--- src/rtl/calc_pkg.sv ---
// Shared constants and state encoding for the calculator's sequential
// multiply/divide controller.
package calc_pkg;

  localparam int WIDTH_DEF = 8;

  localparam logic OP_MUL = 1'b0;
  localparam logic OP_DIV = 1'b1;

  typedef enum logic [3:0] {
    S_IDLE,
    S_LOAD,
    S_MUL_STEP,
    S_MUL_SHIFT,
    S_DIV_SHIFT,
    S_DIV_SUB,
    S_DIV_CHECK,
    S_FINISH,
    S_HOLD,
    S_ERR
  } state_e;

endpackage

--- src/rtl/start_edge.sv ---
// Rising-edge detector for a level start request. It fires only after the
// input has been seen low, so a level held through reset never launches.
module start_edge (
  input  logic CLK,
  input  logic CLR,
  input  logic din,
  output logic rise
);

  logic armed;

  always_ff @(posedge CLK) begin
    if (CLR) armed <= 1'b0;
    else     armed <= ~din;
  end

  assign rise = din & armed;

endmodule

--- src/rtl/muldiv_seq.sv ---
// Control sequencer for a shift-add multiplier and restoring divider.
// Emits one-cycle datapath strobes and busy/done/div-by-zero status.
module muldiv_seq
  import calc_pkg::*;
#(
  parameter int WIDTH = WIDTH_DEF
) (
  input  logic CLK,
  input  logic CLR,
  input  logic START_MUL,
  input  logic START_DIV,
  input  logic B_ZERO,
  input  logic Q0,
  input  logic REM_NEG,
  output logic LD,
  output logic ADD_EN,
  output logic SHR,
  output logic SHL,
  output logic SUB_EN,
  output logic RESTORE,
  output logic SET_Q,
  output logic BUSY,
  output logic DONE,
  output logic DIV0
);

  localparam int CW = $clog2(WIDTH) + 1;
  localparam logic [CW-1:0] LAST = CW'(WIDTH - 1);
  localparam logic [CW-1:0] ONE  = CW'(1);

  state_e        st, st_nx;
  logic          op, op_nx;
  logic [CW-1:0] cnt, cnt_nx;
  logic          rise_mul, rise_div;

  start_edge u_edge_mul (.CLK(CLK), .CLR(CLR), .din(START_MUL), .rise(rise_mul));
  start_edge u_edge_div (.CLK(CLK), .CLR(CLR), .din(START_DIV), .rise(rise_div));

  always_comb begin
    st_nx  = st;
    op_nx  = op;
    cnt_nx = cnt;
    case (st)
      S_IDLE: begin
        // Multiply wins when both requests rise together.
        if (rise_mul) begin
          op_nx = OP_MUL;
          st_nx = S_LOAD;
        end else if (rise_div) begin
          op_nx = OP_DIV;
          st_nx = B_ZERO ? S_ERR : S_LOAD;
        end
      end
      S_LOAD: begin
        cnt_nx = '0;
        st_nx  = (op == OP_MUL) ? S_MUL_STEP : S_DIV_SHIFT;
      end
      S_MUL_STEP:  st_nx = S_MUL_SHIFT;
      S_MUL_SHIFT: begin
        cnt_nx = cnt + ONE;
        st_nx  = (cnt == LAST) ? S_FINISH : S_MUL_STEP;
      end
      S_DIV_SHIFT: st_nx = S_DIV_SUB;
      S_DIV_SUB:   st_nx = S_DIV_CHECK;
      S_DIV_CHECK: begin
        cnt_nx = cnt + ONE;
        st_nx  = (cnt == LAST) ? S_FINISH : S_DIV_SHIFT;
      end
      S_FINISH: st_nx = S_HOLD;
      S_HOLD, S_ERR: begin
        if (!START_MUL && !START_DIV) st_nx = S_IDLE;
      end
      default: st_nx = S_IDLE;
    endcase
  end

  always_ff @(posedge CLK) begin
    if (CLR) begin
      st  <= S_IDLE;
      op  <= OP_MUL;
      cnt <= '0;
    end else begin
      st  <= st_nx;
      op  <= op_nx;
      cnt <= cnt_nx;
    end
  end

  // ADD_EN / RESTORE / SET_Q follow the live datapath flags in their state.
  assign LD      = (st == S_LOAD);
  assign ADD_EN  = (st == S_MUL_STEP) & Q0;
  assign SHR     = (st == S_MUL_SHIFT);
  assign SHL     = (st == S_DIV_SHIFT);
  assign SUB_EN  = (st == S_DIV_SUB);
  assign RESTORE = (st == S_DIV_CHECK) & REM_NEG;
  assign SET_Q   = (st == S_DIV_CHECK) & ~REM_NEG;
  assign BUSY    = (st != S_IDLE) && (st != S_HOLD) && (st != S_ERR);
  assign DONE    = (st == S_FINISH);
  assign DIV0    = (st == S_ERR);

endmodule

--- config.mk ---
export PLATFORM = asap7
export DESIGN_NAME = muldiv_seq
export DESIGN_NICKNAME = d
export VERILOG_FILES = /design/src/rtl/calc_pkg.sv /design/src/rtl/start_edge.sv /design/src/rtl/muldiv_seq.sv
export SDC_FILE = /design/constraint.sdc
export NUM_CORES = 1
export LEC_CHECK = 0
export BUFFER_PORTS_ARGS = -buffer_cell BUFx3_ASAP7_75t_R
export CAP_MARGIN = 5
export CELL_PAD_IN_SITES_DETAIL_PLACEMENT = 1
export CELL_PAD_IN_SITES_GLOBAL_PLACEMENT = 1
export CORE_ASPECT_RATIO = 1.2
export CORE_UTILIZATION = 44
export CORNER = BC
export DETAILED_ROUTE_END_ITERATION = 16
export GPL_ROUTABILITY_DRIVEN = 0
export PLACE_DENSITY_LB_ADDON = 0.1
export SYNTH_ARGS = -nofsm -noshare
export SYNTH_HDL_FRONTEND = slang
export SYNTH_SLANG_ARGS = --single-unit
--- constraint.sdc ---
# times in ps, capacitances in fF
create_clock -name CLK -period 220 [get_ports CLK]
set_input_delay 66 -clock CLK [delete_from_list [all_inputs] [get_ports CLK]]
set_output_delay 66 -clock CLK [all_outputs]
set_load 1 [all_outputs]
======== Yosys cells after proc, flatten, opt, wreduce, memory -nomap -nowiden ========
Index checks and enable logic that the tools add are counted.
storage, ports and cells
  register bits ........................... 11
  bits in latches ......................... 0
  RAM bits ................................ 0
  memory bits (read-only) ................. 0
  input port bits ......................... 7
  output and inout bits ................... 10
  logic and storage cells ................. 52
  memories ................................ 0
cells by class
  $add $sub $neg .......................... 1
  multipliers ............................. 0
  div/mod/pow operators ................... 0
  order comparisons ....................... 0
  eq/ne operators ......................... 14
  shift-type cells ........................ 0
  muxes and demuxes ....................... 11
  bitwise logic cells ..................... 8
  reductions and logical operators ........ 13
operators by type and width
  cell                                           count
  case mux 4 bit (9 select lines)                1
  == test 4 x 3 -> 1 bit, second input constant  5
  two-way mux 4 bit                              4
  == test 4 x 2 -> 1 bit, second input constant  2
  == test 4 bit, second input constant           2
  != test 4 bit, second input constant           2
  case mux 4 bit (2 select lines)                1
  two-way mux 3 bit                              2
  AND 1 bit                                      5
  adder 4 x 1 -> 4 bit, second input constant    1
  == test 4 x 1 -> 1 bit, second input constant  1
  logical NOT 4 bit                              1
  AND reduction 2 bit                            2
  nonzero test 2 bit                             2
  nonzero test 4 bit                             1
  OR reduction 2 bit                             2
  logical AND 1 bit                              3
  != test 3 bit, second input constant           1
  NOT 1 bit                                      3
  logical NOT 1 bit                              2
  two-way mux 1 bit                              2
  two-way mux 2 bit                              1
  != test 2 bit, second input constant           1

======== Longest topological paths before layout ========
Gate-level depths: netlist (run 1).
  word-level depth ........................ 4
  depth in mapped cells ................... 6
  mapped depth without buffers ............ 5

======== Cells and area by module ========
From an unflattened synthesis (run 1), not the netlist that was laid out.
unflattened totals
  cell total of the unflattened synthesis .. 92
  area, all modules ....................... 10.848 um^2
modules (own cells, without submodules)
  module      times used  cells each  area each (um^2)  seq. area each (um^2)
  muldiv_seq  1           84          9.681             2.624
  start_edge  2           4           0.583             0.292

======== Worst setup path before layout (run 1) ========
OpenSTA, ideal clock, no wires.
  kind .................................... reg-to-output
  start ................................... reg st[3]
  end ..................................... out ADD_EN
  data arrival time ....................... 103.1 ps
  data required time ...................... 154.0 ps
  slack ................................... 50.9 ps
  cell stages (with the launch flop) ...... 4
  buffers on the path ..................... 2
  cell sequence ........................... DFFHQNx1 BUFx6f BUFx2 AND5x1
between the ends
  word-level cells in the longest chain between the ends .. 2
RTL lines
  item                      line              text
  start: declaration        muldiv_seq.sv:31  state_e st, st_nx;
  start signal: assignment  muldiv_seq.sv:83  st <= st_nx;
  == test 4 x 2 -> 1 bit    muldiv_seq.sv:91  assign ADD_EN = (st == S_MUL_STEP) & Q0;
  AND 1 bit                 muldiv_seq.sv:91
  end: declaration          muldiv_seq.sv:16  output logic ADD_EN,
Every way passes these cells.

======== Worst setup path in the final report (run 1) ========
  start ................................... reg st[1]
  end ..................................... out DIV0
between the ends
  word-level cells in the longest chain between the ends .. 1
RTL lines
  item              line              text
  == test 4 bit     muldiv_seq.sv:99  assign DIV0 = (st == S_ERR);
  end: declaration  muldiv_seq.sv:24  output logic DIV0
Every way passes these cells.

==> results of run 1 <==
## critical path: stages, from the launching register on
cell,delay [ps]
DFFHQNx2,59
NAND2x1,27
OR3x1,17
INVx1,5
BUFx3,12
## kinds of logic (layout without fill, tap and decap cells)
| group | count (synthesis) | after routing |
|---|---|---|
| buffers and inverters | 18 | 37 |
| DFF | 11 | 11 |
| xor gates and xnor gates | 2 | 2 |
| AOI/OAI and AO/OA | 16 | 16 |
| and+or+nand+nor | 43 | 43 |
## per-layer routing
layer  up-vias  global-route usage
M2         425               0.113
M3          27               0.132
M1         343                   -
M5           0              0.0317
M4          15              0.0220
M6           0                   0
M7           -                   0
## layout by cell type (no fill, tap or decap), types with 4 or more instances in the layout
master and n:
AND3x1 5, AND4x1 7, AO21x1 5, BUFx3 19, DFFHQNx1 8, INVx1 11, NAND2x1 7, NOR2x1 8
OA211x2 4, OAI21x1 4, OR3x1 5
## per-stage QoR
stage	setup TNS [ps]	instance area, um2	instances	utilization	hold slack, ps
after floorplan	0	10.7	90	-	45.7
after global placement	0	12.7	140	0.558	47.8
final	0	13.5	147	0.596	41.2
after global routing	-3.10	13.5	147	0.596	39.7
after CTS	0	13.2	144	0.579	41.0
after detailed placement	0	12.7	140	0.558	47.5
## state kept, by name (all words and copies together), names as in the netlist
name / count
cnt: 4
op: 1
st: 4
u_edge_div.armed: 1
u_edge_mul.armed: 1
## power groups by stage
stage / registers (mW) / clock network, mW / logic [mW]
after floorplan: 0.115 / 0 / 0.196
after global placement: 0.129 / 0 / 0.206
after detailed placement: 0.129 / 0 / 0.209
after CTS: 0.128 / 0.0781 / 0.209
after global routing: 0.130 / 0.0800 / 0.237
final: 0.128 / 0.0776 / 0.226
## path summary, 6_finish.rpt
kind                 endpoint  slack, ps      start  depth (start not counted)
max                      DIV0          2      st[1]                          4
min          u_edge_div.armed         41  START_DIV                          2
max reg2reg             st[0]         35      st[2]                          6
min reg2reg            cnt[2]         48     cnt[2]                          2
## layout make-up
class	count	area share
Tap cell	38	0.0818
Multi-Input combinational cell	61	0.454
Inverter	11	0.0355
Sequential cell	11	0.240
Clock buffer	4	0.0334
Timing Repair Buffer	22	0.155
## timing repair
| action | CTS | global route |
|---|---|---|
| endpoints found under the hold margin | 0 | 0 |
| cloned | 0 | 0 |
| gates resized for setup | 2 | 3 |
| setup buffers | 0 | 3 |
| setup endpoints to repair | 4 | 3 |
==> reports/qor.txt, run 1 <==
Multi-input gate area: 6.15 um2
Simple-gate area share of the yosys netlist: 0.377
Htree depth: 1
Maximum vdd drop: 10.2 mV
Routed vias: 810
MaxCap Viol Count: 0
Combinational fraction of design power: 0.524
Largest family of logic cells by synthesized area: simple AND/OR/NAND/NOR gates
CTS root buf: BUFx2
Final Total Pwr: 0.432 mW
Final worst-path cycle share: 0.989
Routed Antenna Nets: 0
Clk slew on worst S/H paths: 18 ps
Number of global-route vias before repair: 847
Drt wl/cell: 1.50 um
Switching Share: 0.379
Drt first pass iters: 3
Chip Width: 6.50 um
Cell variety after synth: 25
Share of flip-flops with an asynchronous set or reset: 0
Fin crit period: 218 ps
Most used DFF post-synth: DFFHQNx1
Highest metal used: M5
Slew Limit Fails: 0
Leading area contributor after synthesis: DFFHQNx1
Storage cell area: 3.25 um2
Number of port buffers: 16
Fill count: 186
M4 WL: 12 um
Ratio of cells with drive above 1 in the final layout: 0.385
NumNets Final: 117
RSZ-0062 raised after global routing: yes
HPWL Detailed: 173 um
Adder-Cell Fraction of Synth Area: 0
CP startpoint kind: flip-flop
Slew @ Worst Pin: 43.4 ps
Synth Cell Area: 10.7 um2
Area of the die: 48.1 um2
Post-synthesis xor/xnor area fraction: 0.0327
Global-route wire length before repair: 361 um
Core ar.: 22.7 um2
Seq cells post-synth: 11
Standard-cell rows: 19
Pre-CTS setup slack: 27.2 ps
Sink Count: 11
Clock power share: 0.180
Hold Path Class: input pin to flip-flop
Global Route Usage Sum: 0.0612
ANT cells: 0
Vias per Instance: 5.51
CTS tree: done
Synth Instances: 90
Largest cells by area after synthesis: DFFHQNx1 30%, AND4x1 6.7%, NOR2x1 6.5%
Fmax: 4600 MHz
WL M2: 79 um
CP arrival: 152 ps
Mean area per synthesized cell: 0.119 um2
Int Power: 0.269 mW
Final clock skew: 2.24 ps
Violation count after the first detailed-route iteration: 16
Lkg Pwr: 8.92 nW
Seq pwr share: 0.297
CP Capture Type: output pin
Largest net degree at the start of global routing: 14
Grt total ovfl: 0
Pwr dens: 31900 nW/um2
DR WL M3: 119 um
Share of the synthesized area in the top cell type: 0.300
Outcome: finished, final reports clean
CP required: 154 ps
Final Hold Viols: 0
Area Overhead vs Synth: 26.6%
Ports: 17
Final Worst Setup Slack: 2.44 ps
Psw: 0.164 mW
DRC Markers: 0
Synth Warn #: 1
Category of the most critical setup path: flip-flop to output pin
Post-synth net total: 97
Total CTS buffers: 3
Starting Density: 0.471
Clk Latency, worst-skew pair: 31 ps
Slew HR: 0.864
Final WL: 221 um
Commonest cells in the netlist: 11 x DFFHQNx1, 11 x INVx1, 8 x NOR2x1
Endpoints failing setup: 0
Max Fanout on Critical Path: 9
Post-synthesis compound-gate area fraction: 0.165
Register area share after synthesis: 0.300
CTS max path bufs: 2
Die Y: 7.40 um
Cts hold-fix bufs: 0
Note: power is estimated with default switching activity, not from simulation.
==> run 2, diff against run 1 <==
- GPL_TIMING_DRIVEN: unset -> 0
- SETUP_SLACK_MARGIN: unset -> 50.0
==> run 2 against run 1 <==
Final cell count up 14%. Clock power down 31%. Count of clock-buffer cells in the layout unchanged. Global-route usage rose by 1.1 points. Core utilization up 9.6 points. Largest cell class unchanged. Largest power group unchanged.
==> reports/qor.txt, run 2 (synthesis results as in run 1) <==
Outcome: finished, final reports clean
HPWL Detailed: 173 um
Max Fanout on Critical Path: 5
CTS root buf: BUFx2
CP max stage cell: DFFHQNx2
Htree depth: 1
Ports: 17
Dpl cells: 143
Hold path depth: 2
Standard-cell rows: 19
Largest net degree at the start of global routing: 11
CP Capture Type: output pin
CP required: 154 ps
CP arrival: 152 ps
Final Total Pwr: 0.522 mW
Area Overhead vs Synth: 47.0%
Endpoints failing setup: 0
NumNets Final: 137
Drt wl/cell: 1.87 um
Most Used Layer, Global Route: M3
Final WL: 313 um
Number of port buffers: 15
Starting Density: 0.471
Final Hold Viols: 0
Routed Antenna Nets: 0
Commonest non-fill, non-tap cell in the layout: BUFx3
Routed vias: 998
Commonest cells after routing, fill and taps aside: 31 x BUFx3, 10 x BUFx6f, 10 x DFFHQNx1, 8 x INVx1
Die Y: 7.40 um
Reg-to-reg endpoint: st[0]
CP startpoint kind: flip-flop
R2r worst-path depth: 6
Worst hold slack: 39.5 ps
Sink Count: 11
Placed cell areas: 13.1 um2
Maximum vdd drop: 11.7 mV
Area of the die: 48.1 um2
Final clock skew: 2.76 ps
Clk Latency, worst-skew pair: 31 ps
Hold_sp: CLR
Number of global-route vias before repair: 948
Violation count after the first detailed-route iteration: 54
Slew @ Worst Pin: 34.6 ps
Hold Path Class: input pin to flip-flop
Clk slew on worst S/H paths: 19 ps
Cts hold-fix bufs: 0
Ratio of cells with drive above 1 in the final layout: 0.512
Slew HR: 0.892
M4 Usage GRT: 0.0185
Lkg Pwr: 11.6 nW
Crit-path max cell delay: 55 ps
Final worst-path cycle share: 0.993
Cell area after layout: 15.7 um2
R2r setup slk: 39 ps
Drt first pass iters: 2
Grt M2 use: 0.137
DRC Markers: 0
Hold Path End: cnt[3]
Grt total ovfl: 0
Chip Width: 6.50 um
Fin crit period: 218 ps
Pwr dens: 33200 nW/um2
MaxCap Viol Count: 0
Global-route wire length before repair: 425 um
Category of the most critical setup path: flip-flop to output pin
ANT cells: 0
GR Layer Usage M3: 0.169
Worst reg2reg startpoint: st[0]
Crit-path cells: BUFx6f -> OR3x1 -> INVx1 -> BUFx3
Vias per Instance: 5.98
Global Route Usage Sum: 0.0718
CTS max path bufs: 2
Core ar.: 22.7 um2
RSZ-0062 raised after global routing: yes
Slew Limit Fails: 0
Top flop regs: cnt: 4 flops, st: 4 flops
Non-filler cells, final: 167
Fmax: 4580 MHz
CTS tree: done
Total CTS buffers: 3
[run 2: changes by cell type in the layout (fill, tap and decap cells not counted), sizes merged]
cell / delta
BUF: +20
[run 2: layout make-up]
type / instances / area [um2]
plain buffers: 7 / 0.962
clock buffers: 4 / 0.292
repair buffers: 35 / 3.28
fillers: 188 / 6.98
well taps: 38 / 1.11
flip-flops and latches: 11 / 3.22
multi-input cells: 61 / 6.33
inverters: 11 / 0.539
[run 2: metrics by stage]
stage | utilization | setup WS, ps | setup TNS, ps
after CTS | 0.654 | 10.5 | 0
after detailed placement | 0.578 | 32.8 | 0
final | 0.693 | 1.62 | 0
after global placement | 0.578 | 33.8 | 0
after global routing | 0.693 | -1.87 | -1.87
after floorplan | - | 50.9 | 0
[run 2: report_power, final]
| part | switching [mW] | internal, mW |
|---|---|---|
| Sequential | 0.0143 | 0.100 |
| Combinational | 0.158 | 0.196 |
| Clock | 0.0290 | 0.0242 |
| Total | 0.201 | 0.321 |
[run 2: worst max-delay path by stage]
stage,start,endpoint,slack [ps],cells after the start
after CTS,st[1],ADD_EN,11,4
after detailed placement,st[3],ADD_EN,33,4
after global routing,st[0],DIV0,-2,4
final,st[0],DIV0,2,4
after global placement,st[3],ADD_EN,34,4
after floorplan,st[3],ADD_EN,51,3
[run 2: critical path, delay by kind of cell (launching register included)]
family                 cells  cell delay [ps]
buffers and inverters      3               42
DFF                        1               55
and+or+nand+nor            1               21
[run 2: what timing repair did]
action | CTS | global route
endpoints found under the setup margin | 10 | 13
setup buffers | 11 | 6
gates resized for setup | 10 | 8
cloned | 2 | 1
pin swaps | 8 | 9
[run 2: layer usage]
layer  wire, um  vias up
M7            0        -
M6            0        0
M5           11        0
M4           18       17
M3          180       58
M2          103      541
M1            -      382
==> run 3, diff against run 2 <==
- CORE_UTILIZATION: 44 -> 37
- clock period: 220 -> 180 ps (I/O delays scaled with it)
==> run 3 against run 2 <==
Sequential cell count unchanged. The flow now finishes with violations (negative setup slack). Sequential power increased by 19%. Clock skew decreased by 1.2 ps. Worst hold slack worse by 10 ps. Clock power is 17% higher. Core utilization is 9.7 points lower. Critical path depth grew 1.
==> reports/qor.txt, run 3 (synthesis results as in run 1) <==
Category of the most critical setup path: flip-flop to output pin
Clk Latency, worst-skew pair: 30 ps
CTS max path bufs: 2
Commonest non-fill, non-tap cell in the layout: BUFx3
Drt wl/cell: 1.51 um
Vias per Instance: 5.51
Violation count after the first detailed-route iteration: 10
Largest delay share family, worst path: flip-flops
Area of the die: 54.5 um2
RSZ-0062 raised after global routing: yes
Hold Path Class: input pin to flip-flop
Hold path depth: 2
Slew Limit Fails: 0
Number of port buffers: 15
HPWL Detailed: 170 um
Drt first pass iters: 3
CP startpoint kind: flip-flop
Pwr dens: 37600 nW/um2
Cts hold-fix bufs: 0
Endpoints failing setup: 10
Ratio of cells with drive above 1 in the final layout: 0.526
Maximum vdd drop: 13.7 mV
Crit-path cells: BUFx6f -> NAND2x2 -> OR3x1 -> INVx1 -> BUFx3
Fmax: 5110 MHz
Largest net degree at the start of global routing: 11
Routed Antenna Nets: 0
Chip Width: 6.91 um
Non-filler cells, final: 175
WL M2: 89 um
Critical Path Stages: 5
Lkg Pwr: 12.9 nW
CP required: 126 ps
Core ar.: 27.6 um2
Final clock skew: 1.54 ps
Clk slew on worst S/H paths: 16 ps
CP Capture Type: output pin
Slew @ Worst Pin: 29.6 ps
Crit-path max cell delay: 43 ps
Failing checks: negative setup slack
CP arrival: 142 ps
Slew HR: 0.907
DR WL M3: 150 um
Final Total Pwr: 0.617 mW
ANT cells: 0
Fin crit period: 196 ps
Ports: 17
Outcome: finished, violations left
Grt total ovfl: 0
Number of global-route vias before repair: 943
Global-route wire length before repair: 417 um
Sink Count: 11
CP max stage cell: DFFHQNx1
CTS root buf: BUFx2
Htree depth: 1
Global Route Usage Sum: 0.0631
Final Worst Setup Slack: -15.5 ps
CP bufs+invs: 3
Standard-cell rows: 21
Pre-CTS setup slack: 6.89 ps
Total CTS buffers: 3
Die Y: 7.89 um
MaxCap Viol Count: 0
Final worst-path cycle share: 1.09
NumNets Final: 141
Area Overhead vs Synth: 53.3%
Top flop regs: cnt: 4 flops, st: 4 flops
R2r worst-path depth: 8
Commonest cells after routing, fill and taps aside: 33 x BUFx3, 13 x BUFx6f, 10 x DFFHQNx1, 8 x INVx1
Setup_tns: -136 ps
Routed vias: 965
Max Fanout on Critical Path: 8
CTS tree: done
DRC Markers: 0
Final WL: 264 um
Starting Density: 0.388
Dpl cells: 147
Final Hold Viols: 0
M4 WL: 14 um
==> run 3: cell types whose count changed in the layout (fill, tap and decap cells not counted), sizes merged <==
cell / previous run / this run
BUF: 46 / 50
==> run 3: final timing paths <==
check	startpoint	endpoint	slack, ps
worst min-delay path	CLR	u_edge_mul.armed	29
worst max-delay path	st[1]	DIV0	-16
worst min register to register	cnt[2]	cnt[2]	49
worst max register to register	st[2]	st[0]	0.5
==> run 3: final cells by class <==
cell class	count	area [um2]
clock buffer	4	0.292
multi-input combinational	61	6.34
inverter	11	0.539
fill	219	11.2
buffer	7	0.962
tap	42	1.22
sequential	11	3.22
timing repair buffer	39	3.82
==> run 3: report_power, final <==
group / internal, mW / total (mW) / switching [mW]
Clock: 0.0295 / 0.0620 / 0.0325
Combinational: 0.236 / 0.418 / 0.182
Sequential: 0.123 / 0.137 / 0.0146
Total: 0.388 / 0.617 / 0.229
==> run 3: what timing repair did <==
item / 4_1_cts / 5_1_grt
resized for setup: 16 / 6
setup endpoints to repair: 19 / 19
setup buffers: 16 / 6
cloned: 2 / 0
pin swaps: 20 / 12
==> run 3: through the flow <==
step,cell area (um2),hold slack (ps),utilization
after detailed placement,13.3,47.9,0.481
after floorplan,10.7,45.7,-
after global placement,13.3,47.5,0.481
after global routing,16.4,27.2,0.595
after CTS,15.7,28.7,0.569
final,16.4,29.2,0.595
==> run 3: per-layer routing <==
| layer | share of wire | global-route usage |
|---|---|---|
| M6 | 0 | 0 |
| M2 | 0.34 | 0.109 |
| M5 | 0.034 | 0.0274 |
| M7 | 0 | 0 |
| M3 | 0.57 | 0.149 |
| M4 | 0.053 | 0.0188 |
